<file path="config.mk">
export PLATFORM = ihp-sg13g2
export DESIGN_NAME = video_raster_irq_flat
export DESIGN_NICKNAME = d
export VERILOG_FILES = /design/src/rtl/video_raster_irq_if.sv /design/src/rtl/video_raster_irq.sv /design/src/flat_wrapper.sv
export SDC_FILE = /design/constraint.sdc
export NUM_CORES = 1
export LEC_CHECK = 0
export BUFFER_PORTS_ARGS = -buffer_cell sg13g2_buf_2
export CAP_MARGIN = 20
export CORE_ASPECT_RATIO = 1.1
export CORE_MARGIN = 20
export CORE_UTILIZATION = 50
export DETAILED_ROUTE_END_ITERATION = 7
export GPL_TIMING_DRIVEN = 0
export PLACE_DENSITY = 0.78
export SLEW_MARGIN = 20
export SYNTH_ARGS = -nofsm -noshare
export SYNTH_HDL_FRONTEND = slang
export SYNTH_SLANG_ARGS = --single-unit
</file>
<file path="constraint.sdc">
create_clock -name clk_sys -period 1.29 [get_ports clk_sys]
set_input_delay 0.3225 -clock clk_sys [delete_from_list [all_inputs] [get_ports clk_sys]]
set_output_delay 0.3225 -clock clk_sys [all_outputs]
set_load 0.05 [all_outputs]
</file>
<file path="src/rtl/video_raster_irq_if.sv">
// ----------------------------------------------------------------------------
// video_raster_irq_if
//   CPU I/O bus used by the raster/interrupt block for line-compare writes,
//   interrupt acknowledge and status readback.
//
//   Signals
//     addr     CPU address (low byte selects the port, [9:8] the channel)
//     din      CPU write data
//     nIORQ    I/O request strobe, active-low
//     nWR      write strobe, active-low
//     dout     status byte returned by the raster block
//     dout_en  status byte is being read this cycle
//
//   Modports
//     master   CPU side: drives the strobes and data, receives the status
//     slave    raster block side
// ----------------------------------------------------------------------------
interface video_raster_irq_if;
  logic [15:0] addr;
  logic [7:0]  din;
  logic        nIORQ;
  logic        nWR;
  logic [7:0]  dout;
  logic        dout_en;

  modport master (output addr, din, nIORQ, nWR, input dout, dout_en);
  modport slave  (input addr, din, nIORQ, nWR, output dout, dout_en);
endinterface

</file>
<file path="src/rtl/video_raster_irq.sv">
// ----------------------------------------------------------------------------
// video_raster_irq
//   Raster timing generator (H/V counters, blank/sync strobes, paper window,
//   flash phase) with INT_CH programmable line-interrupt channels and a frame
//   interrupt. Pending flags are sticky until acknowledged by the CPU or until
//   the counter reaches hc == INT_LEN on the same line.
//
//   Ports
//     clk_sys   master clock
//     reset     synchronous, active-high
//     ce_pix    pixel clock enable; every piece of state advances only on it
//     bus       CPU I/O bus (slave modport): compare writes, ack, status read
//     hc, vc    horizontal / vertical counters
//     HBlank, HSync, VBlank, VSync   registered timing strobes (1-ce lag)
//     paper     registered active-display window
//     flash     bit 4 of the frame counter
//     INT_line  OR of all line-interrupt pending flags
//     INT_frame frame-interrupt pending flag
// ----------------------------------------------------------------------------
module video_raster_irq #(
  parameter int unsigned H_TOTAL   = 384,
  parameter int unsigned V_TOTAL   = 312,
  parameter int unsigned HB_START  = 24,
  parameter int unsigned HS_START  = 40,
  parameter int unsigned HS_END    = 72,
  parameter int unsigned HB_END    = 104,
  parameter int unsigned VB_START  = 240,
  parameter int unsigned VS_START  = 244,
  parameter int unsigned VS_END    = 248,
  parameter int unsigned VB_END    = 264,
  parameter int unsigned PAPER_H   = 128,
  parameter int unsigned PAPER_V   = 192,
  parameter int unsigned INT_LEN   = 128,
  parameter int unsigned INT_CH    = 2,
  parameter int unsigned INTL_PORT = 249
) (
  input  logic                 clk_sys,
  input  logic                 reset,
  input  logic                 ce_pix,
  video_raster_irq_if.slave    bus,
  output logic [8:0]           hc,
  output logic [8:0]           vc,
  output logic                 HBlank,
  output logic                 HSync,
  output logic                 VBlank,
  output logic                 VSync,
  output logic                 paper,
  output logic                 flash,
  output logic                 INT_line,
  output logic                 INT_frame
);

  localparam logic [8:0] HC_LAST  = 9'(H_TOTAL - 1);
  localparam logic [8:0] VC_LAST  = 9'(V_TOTAL - 1);
  localparam logic [8:0] HB_SET   = 9'(HB_START);
  localparam logic [8:0] HB_CLR   = 9'(HB_END);
  localparam logic [8:0] HS_SET   = 9'(HS_START);
  localparam logic [8:0] HS_CLR   = 9'(HS_END);
  localparam logic [8:0] VB_SET   = 9'(VB_START);
  localparam logic [8:0] VB_CLR   = 9'(VB_END);
  localparam logic [8:0] VS_SET   = 9'(VS_START);
  localparam logic [8:0] VS_CLR   = 9'(VS_END);
  localparam logic [8:0] PAPER_HC = 9'(PAPER_H);
  localparam logic [8:0] PAPER_VC = 9'(PAPER_V);
  localparam logic [8:0] INT_END  = 9'(INT_LEN);
  localparam logic [7:0] PORT_CMP = 8'(INTL_PORT);
  localparam logic [7:0] PORT_ACK = 8'(INTL_PORT + 1);

  logic [8:0]        hc_q, hc_d;
  logic [8:0]        vc_q, vc_d;
  logic [4:0]        frame_cnt_q, frame_cnt_d;
  logic              hblank_q, hblank_d;
  logic              hsync_q, hsync_d;
  logic              vblank_q, vblank_d;
  logic              vsync_q, vsync_d;
  logic              paper_q, paper_d;
  logic              wr_q, wr_d;
  logic [7:0]        cmp_q [INT_CH];
  logic [7:0]        cmp_d [INT_CH];
  logic [INT_CH-1:0] line_pend_q, line_pend_d;
  logic              frame_pend_q, frame_pend_d;

  logic              wr_now;
  logic [INT_CH-1:0] line_set, line_clr;
  logic              frame_set, frame_clr;
  logic              unused_addr;

  assign unused_addr = ^bus.addr[15:10];

  // NOTE: every variable gets a default at the top of the block so no path
  // leaves it unassigned; otherwise synthesis infers a latch.
  always_comb begin
    wr_now       = ~bus.nIORQ & ~bus.nWR;
    hc_d         = hc_q;
    vc_d         = vc_q;
    frame_cnt_d  = frame_cnt_q;
    hblank_d     = hblank_q;
    hsync_d      = hsync_q;
    vblank_d     = vblank_q;
    vsync_d      = vsync_q;
    paper_d      = paper_q;
    wr_d         = wr_q;
    cmp_d        = cmp_q;
    line_set     = '0;
    line_clr     = '0;
    frame_set    = 1'b0;
    frame_clr    = 1'b0;
    line_pend_d  = line_pend_q;
    frame_pend_d = frame_pend_q;

    if (ce_pix) begin
      wr_d = wr_now;

      if (hc_q == HC_LAST) begin
        hc_d = '0;
        if (vc_q == VC_LAST) begin
          vc_d        = '0;
          frame_cnt_d = frame_cnt_q + 5'd1;
        end else begin
          vc_d = vc_q + 9'd1;
        end
      end else begin
        hc_d = hc_q + 9'd1;
      end

      // Clear is tested first so equal start/end parameters keep a strobe low.
      if (hc_q == HB_CLR)      hblank_d = 1'b0;
      else if (hc_q == HB_SET) hblank_d = 1'b1;

      if (hc_q == HS_CLR)      hsync_d = 1'b0;
      else if (hc_q == HS_SET) hsync_d = 1'b1;

      if (vc_q == VB_CLR && hc_q == HB_CLR)      vblank_d = 1'b0;
      else if (vc_q == VB_SET && hc_q == HB_SET) vblank_d = 1'b1;

      if (vc_q == VS_CLR && hc_q == '0)      vsync_d = 1'b0;
      else if (vc_q == VS_SET && hc_q == '0) vsync_d = 1'b1;

      paper_d = (hc_q >= PAPER_HC) && (vc_q < PAPER_VC);

      if (hc_q == INT_END) begin
        line_clr  = '1;
        frame_clr = 1'b1;
      end

      // Only the first ce of a bus cycle acts; a held strobe is ignored.
      if (wr_now && !wr_q) begin
        if (bus.addr[7:0] == PORT_CMP) begin
          for (int i = 0; i < int'(INT_CH); i++) begin
            if (bus.addr[9:8] == 2'(i)) cmp_d[i] = bus.din;
          end
        end
        if (bus.addr[7:0] == PORT_ACK) begin
          line_clr  = line_clr | bus.din[INT_CH-1:0];
          frame_clr = frame_clr | bus.din[7];
        end
      end

      // Compares at or beyond the paper height act as "disabled".
      for (int i = 0; i < int'(INT_CH); i++) begin
        line_set[i] = (hc_q == '0) && (vc_q == {1'b0, cmp_q[i]}) &&
                      ({1'b0, cmp_q[i]} < PAPER_VC);
      end
      frame_set = (hc_q == '0) && (vc_q == VS_SET);

      // A new event outranks an acknowledge or auto-clear on the same ce.
      line_pend_d  = (line_pend_q & ~line_clr) | line_set;
      frame_pend_d = (frame_pend_q & ~frame_clr) | frame_set;
    end
  end

  // NOTE: sequential state uses non-blocking assignments so every flop
  // samples the pre-edge value of every other flop.
  always_ff @(posedge clk_sys) begin
    if (reset) begin
      hc_q         <= '0;
      vc_q         <= '0;
      frame_cnt_q  <= '0;
      hblank_q     <= 1'b0;
      hsync_q      <= 1'b0;
      vblank_q     <= 1'b0;
      vsync_q      <= 1'b0;
      paper_q      <= 1'b0;
      // Tracking the bus during reset swallows a write already in flight.
      wr_q         <= wr_now;
      // NOTE: the compare array is small and must read back as disabled
      // after reset, so it is reset like ordinary flops rather than left
      // uninitialised as a RAM would be.
      cmp_q        <= '{default: 8'hFF};
      line_pend_q  <= '0;
      frame_pend_q <= 1'b0;
    end else begin
      hc_q         <= hc_d;
      vc_q         <= vc_d;
      frame_cnt_q  <= frame_cnt_d;
      hblank_q     <= hblank_d;
      hsync_q      <= hsync_d;
      vblank_q     <= vblank_d;
      vsync_q      <= vsync_d;
      paper_q      <= paper_d;
      wr_q         <= wr_d;
      cmp_q        <= cmp_d;
      line_pend_q  <= line_pend_d;
      frame_pend_q <= frame_pend_d;
    end
  end

  // Status byte is active-low: a 0 bit means the matching flag is pending.
  always_comb begin
    bus.dout = 8'hFF;
    for (int i = 0; i < int'(INT_CH); i++) begin
      bus.dout[i] = ~line_pend_q[i];
    end
    bus.dout[7] = ~frame_pend_q;
  end

  assign bus.dout_en = ~bus.nIORQ & bus.nWR & (bus.addr[7:0] == PORT_CMP);

  assign hc        = hc_q;
  assign vc        = vc_q;
  assign HBlank    = hblank_q;
  assign HSync     = hsync_q;
  assign VBlank    = vblank_q;
  assign VSync     = vsync_q;
  assign paper     = paper_q;
  assign flash     = frame_cnt_q[4];
  assign INT_line  = |line_pend_q;
  assign INT_frame = frame_pend_q;

endmodule

</file>
<file path="src/flat_wrapper.sv">
// flat-port wrapper written by rule: the top's interface ports become plain ports
module video_raster_irq_flat 
#(
  parameter int unsigned H_TOTAL   = 384,
  parameter int unsigned V_TOTAL   = 312,
  parameter int unsigned HB_START  = 24,
  parameter int unsigned HS_START  = 40,
  parameter int unsigned HS_END    = 72,
  parameter int unsigned HB_END    = 104,
  parameter int unsigned VB_START  = 240,
  parameter int unsigned VS_START  = 244,
  parameter int unsigned VS_END    = 248,
  parameter int unsigned VB_END    = 264,
  parameter int unsigned PAPER_H   = 128,
  parameter int unsigned PAPER_V   = 192,
  parameter int unsigned INT_LEN   = 128,
  parameter int unsigned INT_CH    = 2,
  parameter int unsigned INTL_PORT = 249
)
  (clk_sys, reset, ce_pix, hc, vc, HBlank, HSync, VBlank, VSync, paper, flash, INT_line, INT_frame, bus_addr, bus_din, bus_nIORQ, bus_nWR, bus_dout, bus_dout_en);
  video_raster_irq_if bus_i ();
  input  logic clk_sys;
  input  logic reset;
  input  logic ce_pix;
  output logic [8:0] hc;
  output logic [8:0] vc;
  output logic HBlank;
  output logic HSync;
  output logic VBlank;
  output logic VSync;
  output logic paper;
  output logic flash;
  output logic INT_line;
  output logic INT_frame;
  input wire logic [$bits(bus_i.addr)-1:0] bus_addr;
  input wire logic [$bits(bus_i.din)-1:0] bus_din;
  input wire logic [$bits(bus_i.nIORQ)-1:0] bus_nIORQ;
  input wire logic [$bits(bus_i.nWR)-1:0] bus_nWR;
  output wire logic [$bits(bus_i.dout)-1:0] bus_dout;
  output wire logic [$bits(bus_i.dout_en)-1:0] bus_dout_en;
  assign bus_i.addr = bus_addr;
  assign bus_i.din = bus_din;
  assign bus_i.nIORQ = bus_nIORQ;
  assign bus_i.nWR = bus_nWR;
  assign bus_dout = bus_i.dout;
  assign bus_dout_en = bus_i.dout_en;
  video_raster_irq #(.H_TOTAL(H_TOTAL), .V_TOTAL(V_TOTAL), .HB_START(HB_START), .HS_START(HS_START), .HS_END(HS_END), .HB_END(HB_END), .VB_START(VB_START), .VS_START(VS_START), .VS_END(VS_END), .VB_END(VB_END), .PAPER_H(PAPER_H), .PAPER_V(PAPER_V), .INT_LEN(INT_LEN), .INT_CH(INT_CH), .INTL_PORT(INTL_PORT)) u_core (.clk_sys(clk_sys), .reset(reset), .ce_pix(ce_pix), .bus(bus_i), .hc(hc), .vc(vc), .HBlank(HBlank), .HSync(HSync), .VBlank(VBlank), .VSync(VSync), .paper(paper), .flash(flash), .INT_line(INT_line), .INT_frame(INT_frame));
endmodule
</file>
==> impl_metrics.toml <==
[sta]
slew_headroom = 0.909
period_minus_slack_ps = 1250
fmax_ghz = 0.801
setup_viol = 0
worst_pin_slew_ps = 228
fin_setup_tns_ps = 0
skew_ps = 5.90
finalCritPeriodShare = 0.968
fin_hold_ws_ps = 304
drv_fanout = 0
grt_setup_unrepaired = "false"
setup_slack_ps = 41.8
hold_viol_final = 0
slew_violations = 0

[yosys]
synth_comb_area_leader = "simple AND/OR/NAND/NOR gates"
synth_xor_area_frac = 0.0985
ys_ff_latch = 48
syn_area_per_cell_um2 = 16.9
yosys_warnings = 1
yosysUniqueCellTypes = 31
synth_compound_area_frac = 0.0478
seq_area_frac_synth = 0.484
yosysTopAreaCellShare = 0.484
synth.area.top_cells = "dfrbpq_1 48%, xor2_1 7.8%, mux2_1 6.0%"
synth_top_area_cell = "dfrbpq_1"
synthMuxAreaShare = 0.0597
syn-cell-area_mm2 = 0.00486
synthCells = 288
synthSimpleGateAreaFrac = 0.252

[power_and_ir_drop]
p_int_uw = 2310
p_sw_uw = 420
netSwitchingFraction = 0.154
pwr-share-seq = 0.715
pwr-share-clk = 0.235
comb_power_share = 0.050
ir_worst_vdd_mv = 3.69
powerDensity_mw_per_mm2 = 440
p_leak_uw = 0.216

[cts]
htree_levels = 3
cts_root_buf = "buf_4"
numClockSinks = 48
clockBufferDepth = 2
cts_tree = "built"
numCtsBuffers = 9
hold_buffers = 0
clkTransAtPathRegs_ps = 50
clk-insertion-delay-late_ps = 230

[detailed_routing]
drt_iter0_drc = 89
wl_metal3_mm = 3.65
wl_metal2_mm = 5.71
metal4_length_um = 238
drc = 0
detail_route.first_pass.iterations = 4
via_count = 2217
vias_per_cell = 5.14
routed_wl_mm = 9.60
ant_nets = 0
routedWlPerCell_um = 22.3

[worst_setup_path]
r2r-end = "u_core.frame_cnt_q[0]$_SDFFE_PP0P_"
crit_path_start_kind = "primary input"
cp_slowest_cell = "nand4_1"
rr_worst_depth = 9
critPathBufInv = 2
cp.arrival_ps = 930
max_stage_delay_ps = 200
crit_path_frequent_cell = "buf_2"
cp.required_ps = 970
r2r_setup_slack_ps = 80
cp_cell_sequence = "buf_2 -> nand4_1 -> nor4_2 -> buf_2"
timing.rr.start = "u_core.hc[5]$_SDFFE_PP0P_"
crit_path_end_kind = "output port"
path_max_fanout = 3
critPathTopFamily = "simple AND/OR/NAND/NOR gates"
crit_type = "in -> out"

[die]
ios = 64
rows = 26
core_mm2 = 0.00920
die_y_um = 143
die_w_um = 134
start_util = 0.528
dieArea_mm2 = 0.0192
tap-cell-count = 0

[finish]
mostFrequentLayoutCells = "59 x buf_2, 53 x tiehi, 42 x dfrbpq_1, 33 x buf_1, 27 x nor2_1"
final_cells = 431
diodes = 0
drive_above_1_share = 0.227
final_common_cell = "buf_2"
area_growth_pct = 27.7
post-route-util = 0.675
nets = 455

[place]
gp_congestion = 0.509
place_worst_setup_slack_ps = -360
dp.cells = 400
place.port_buffers = 50
dpl.hpwl_mm = 7.62

[worst_hold_path]
min_path_type = "reg -> reg"
holdPathStages = 2
min-delay-start = "u_core.line_pend_q[0]$_SDFFE_PP0P_"
hold-path-endpoint = "u_core.line_pend_q[0]$_SDFFE_PP0P_"

[job]
maxCapViolations = 0

[global_route]
gr-total-overflow = 0
track_usage = 0.0705
grt_pass1_wl_mm = 15.0
grt_pass1_vias = 2379
antenna_found_initial = 0
grt_max_degree = 9

[run_status]
outcome = "finished clean"
==> per-layer routing <==
| metal | vias up | part of all wire | GRT usage |
|---|---|---|---|
| Metal5 | - | 0 | 0 |
| Metal4 | 0 | 0.025 | 0 |
| Metal3 | 47 | 0.38 | 0.0969 |
| Metal2 | 931 | 0.59 | 0.200 |
| Metal1 | 1239 | - | - |
==> power groups by stage <==
stage	sequential [uW]	combinational, uW	clock (uW)
2_1_floorplan	1990	72.5	0
3_3_place_gp	1980	123	0
3_5_place_dp	1980	129	0
4_1_cts	1950	131	665
5_1_grt	1950	152	710
6_report	1950	137	643
==> repair_timing <==
item	in CTS	in global routing
setup endpoints to repair	12	36
pin swaps	6	9
gates resized for setup	2	23
setup buffers	10	6
==> registers in the layout, summed over array words and instances (netlist names), 2 cells and up <==
register,cells
u_core.cmp_q,16
u_core.line_pend_q,2
u_core.frame_cnt_q,5
u_core.hc,9
u_core.vc,9
==> kinds of logic (layout without fill, tap and decap cells) <==
family                 Yosys count  in the layout
flip-flops                      48             48
XOR/XNOR                        33             33
AND/OR/NAND/NOR                133            133
other                            1             53
buffers and inverters           33            124
AO/OA/AOI/OAI                   24             24
multiplexers                    16             16
==> Yosys cell counts (all sizes together) <==
cell / count
or2: 19
nor4: 13
or3: 3
o21ai: 11
nor2b: 1
tiehi: 1
dfrbpq: 48
a21oi: 10
nand4: 9
nand2b: 9
and4: 1
a21o: 1
and2: 4
nand3b: 1
nor2: 29
a221oi: 2
nor3: 6
xnor2: 7
nand2: 17
nand3: 20
and3: 1
inv: 11
mux2: 16
xor2: 26
buf: 22
==> tightest hold or removal path, cell delays in order (launching register included) <==
cell,delay [ps]
dfrbpq_1,190
nand3_1,40
o21ai_1,40
==> final cells by class <==
| class | count | area [um^2] |
|---|---|---|
| Clock buffer | 16 | 181 |
| Inverter | 11 | 59.9 |
| Tie cell | 53 | 385 |
| Multi-Input combinational cell | 206 | 2280 |
| Timing Repair Buffer | 76 | 728 |
| Buffer | 21 | 216 |
| Fill cell | 478 | 2990 |
| Sequential cell | 48 | 2360 |
==> worst max path at each step <==
stage | slack [ps] | startpoint | end | depth (start not counted)
detailed placement | -360 | ce_pix | u_core.vc[8]$_SDFFE_PP0P_ | 8
CTS | 0.1 | u_core.hc[5]$_SDFFE_PP0P_ | u_core.vc[8]$_SDFFE_PP0P_ | 8
global placement | -130 | ce_pix | u_core.vc[4]$_SDFFE_PP0P_ | 7
floorplan | 0.3 | u_core.vc[2]$_SDFFE_PP0P_ | u_core.vc[5]$_SDFFE_PP0P_ | 6
finish | 40 | bus_addr[7] | bus_dout_en | 4
global route | 4 | u_core.hc[5]$_SDFFE_PP0P_ | u_core.INT_frame$_SDFFE_PP0P_ | 8
==> metrics by stage <==
| stage | instance area (um^2) | power, uW |
|---|---|---|
| after detailed placement | 5780 | 2110 |
| after floorplan | 5260 | 2060 |
| final | 6210 | 2730 |
| after CTS | 6060 | 2750 |
| after global placement | 5710 | 2100 |
| after global routing | 6210 | 2810 |
(Power assumes the default switching activity.)
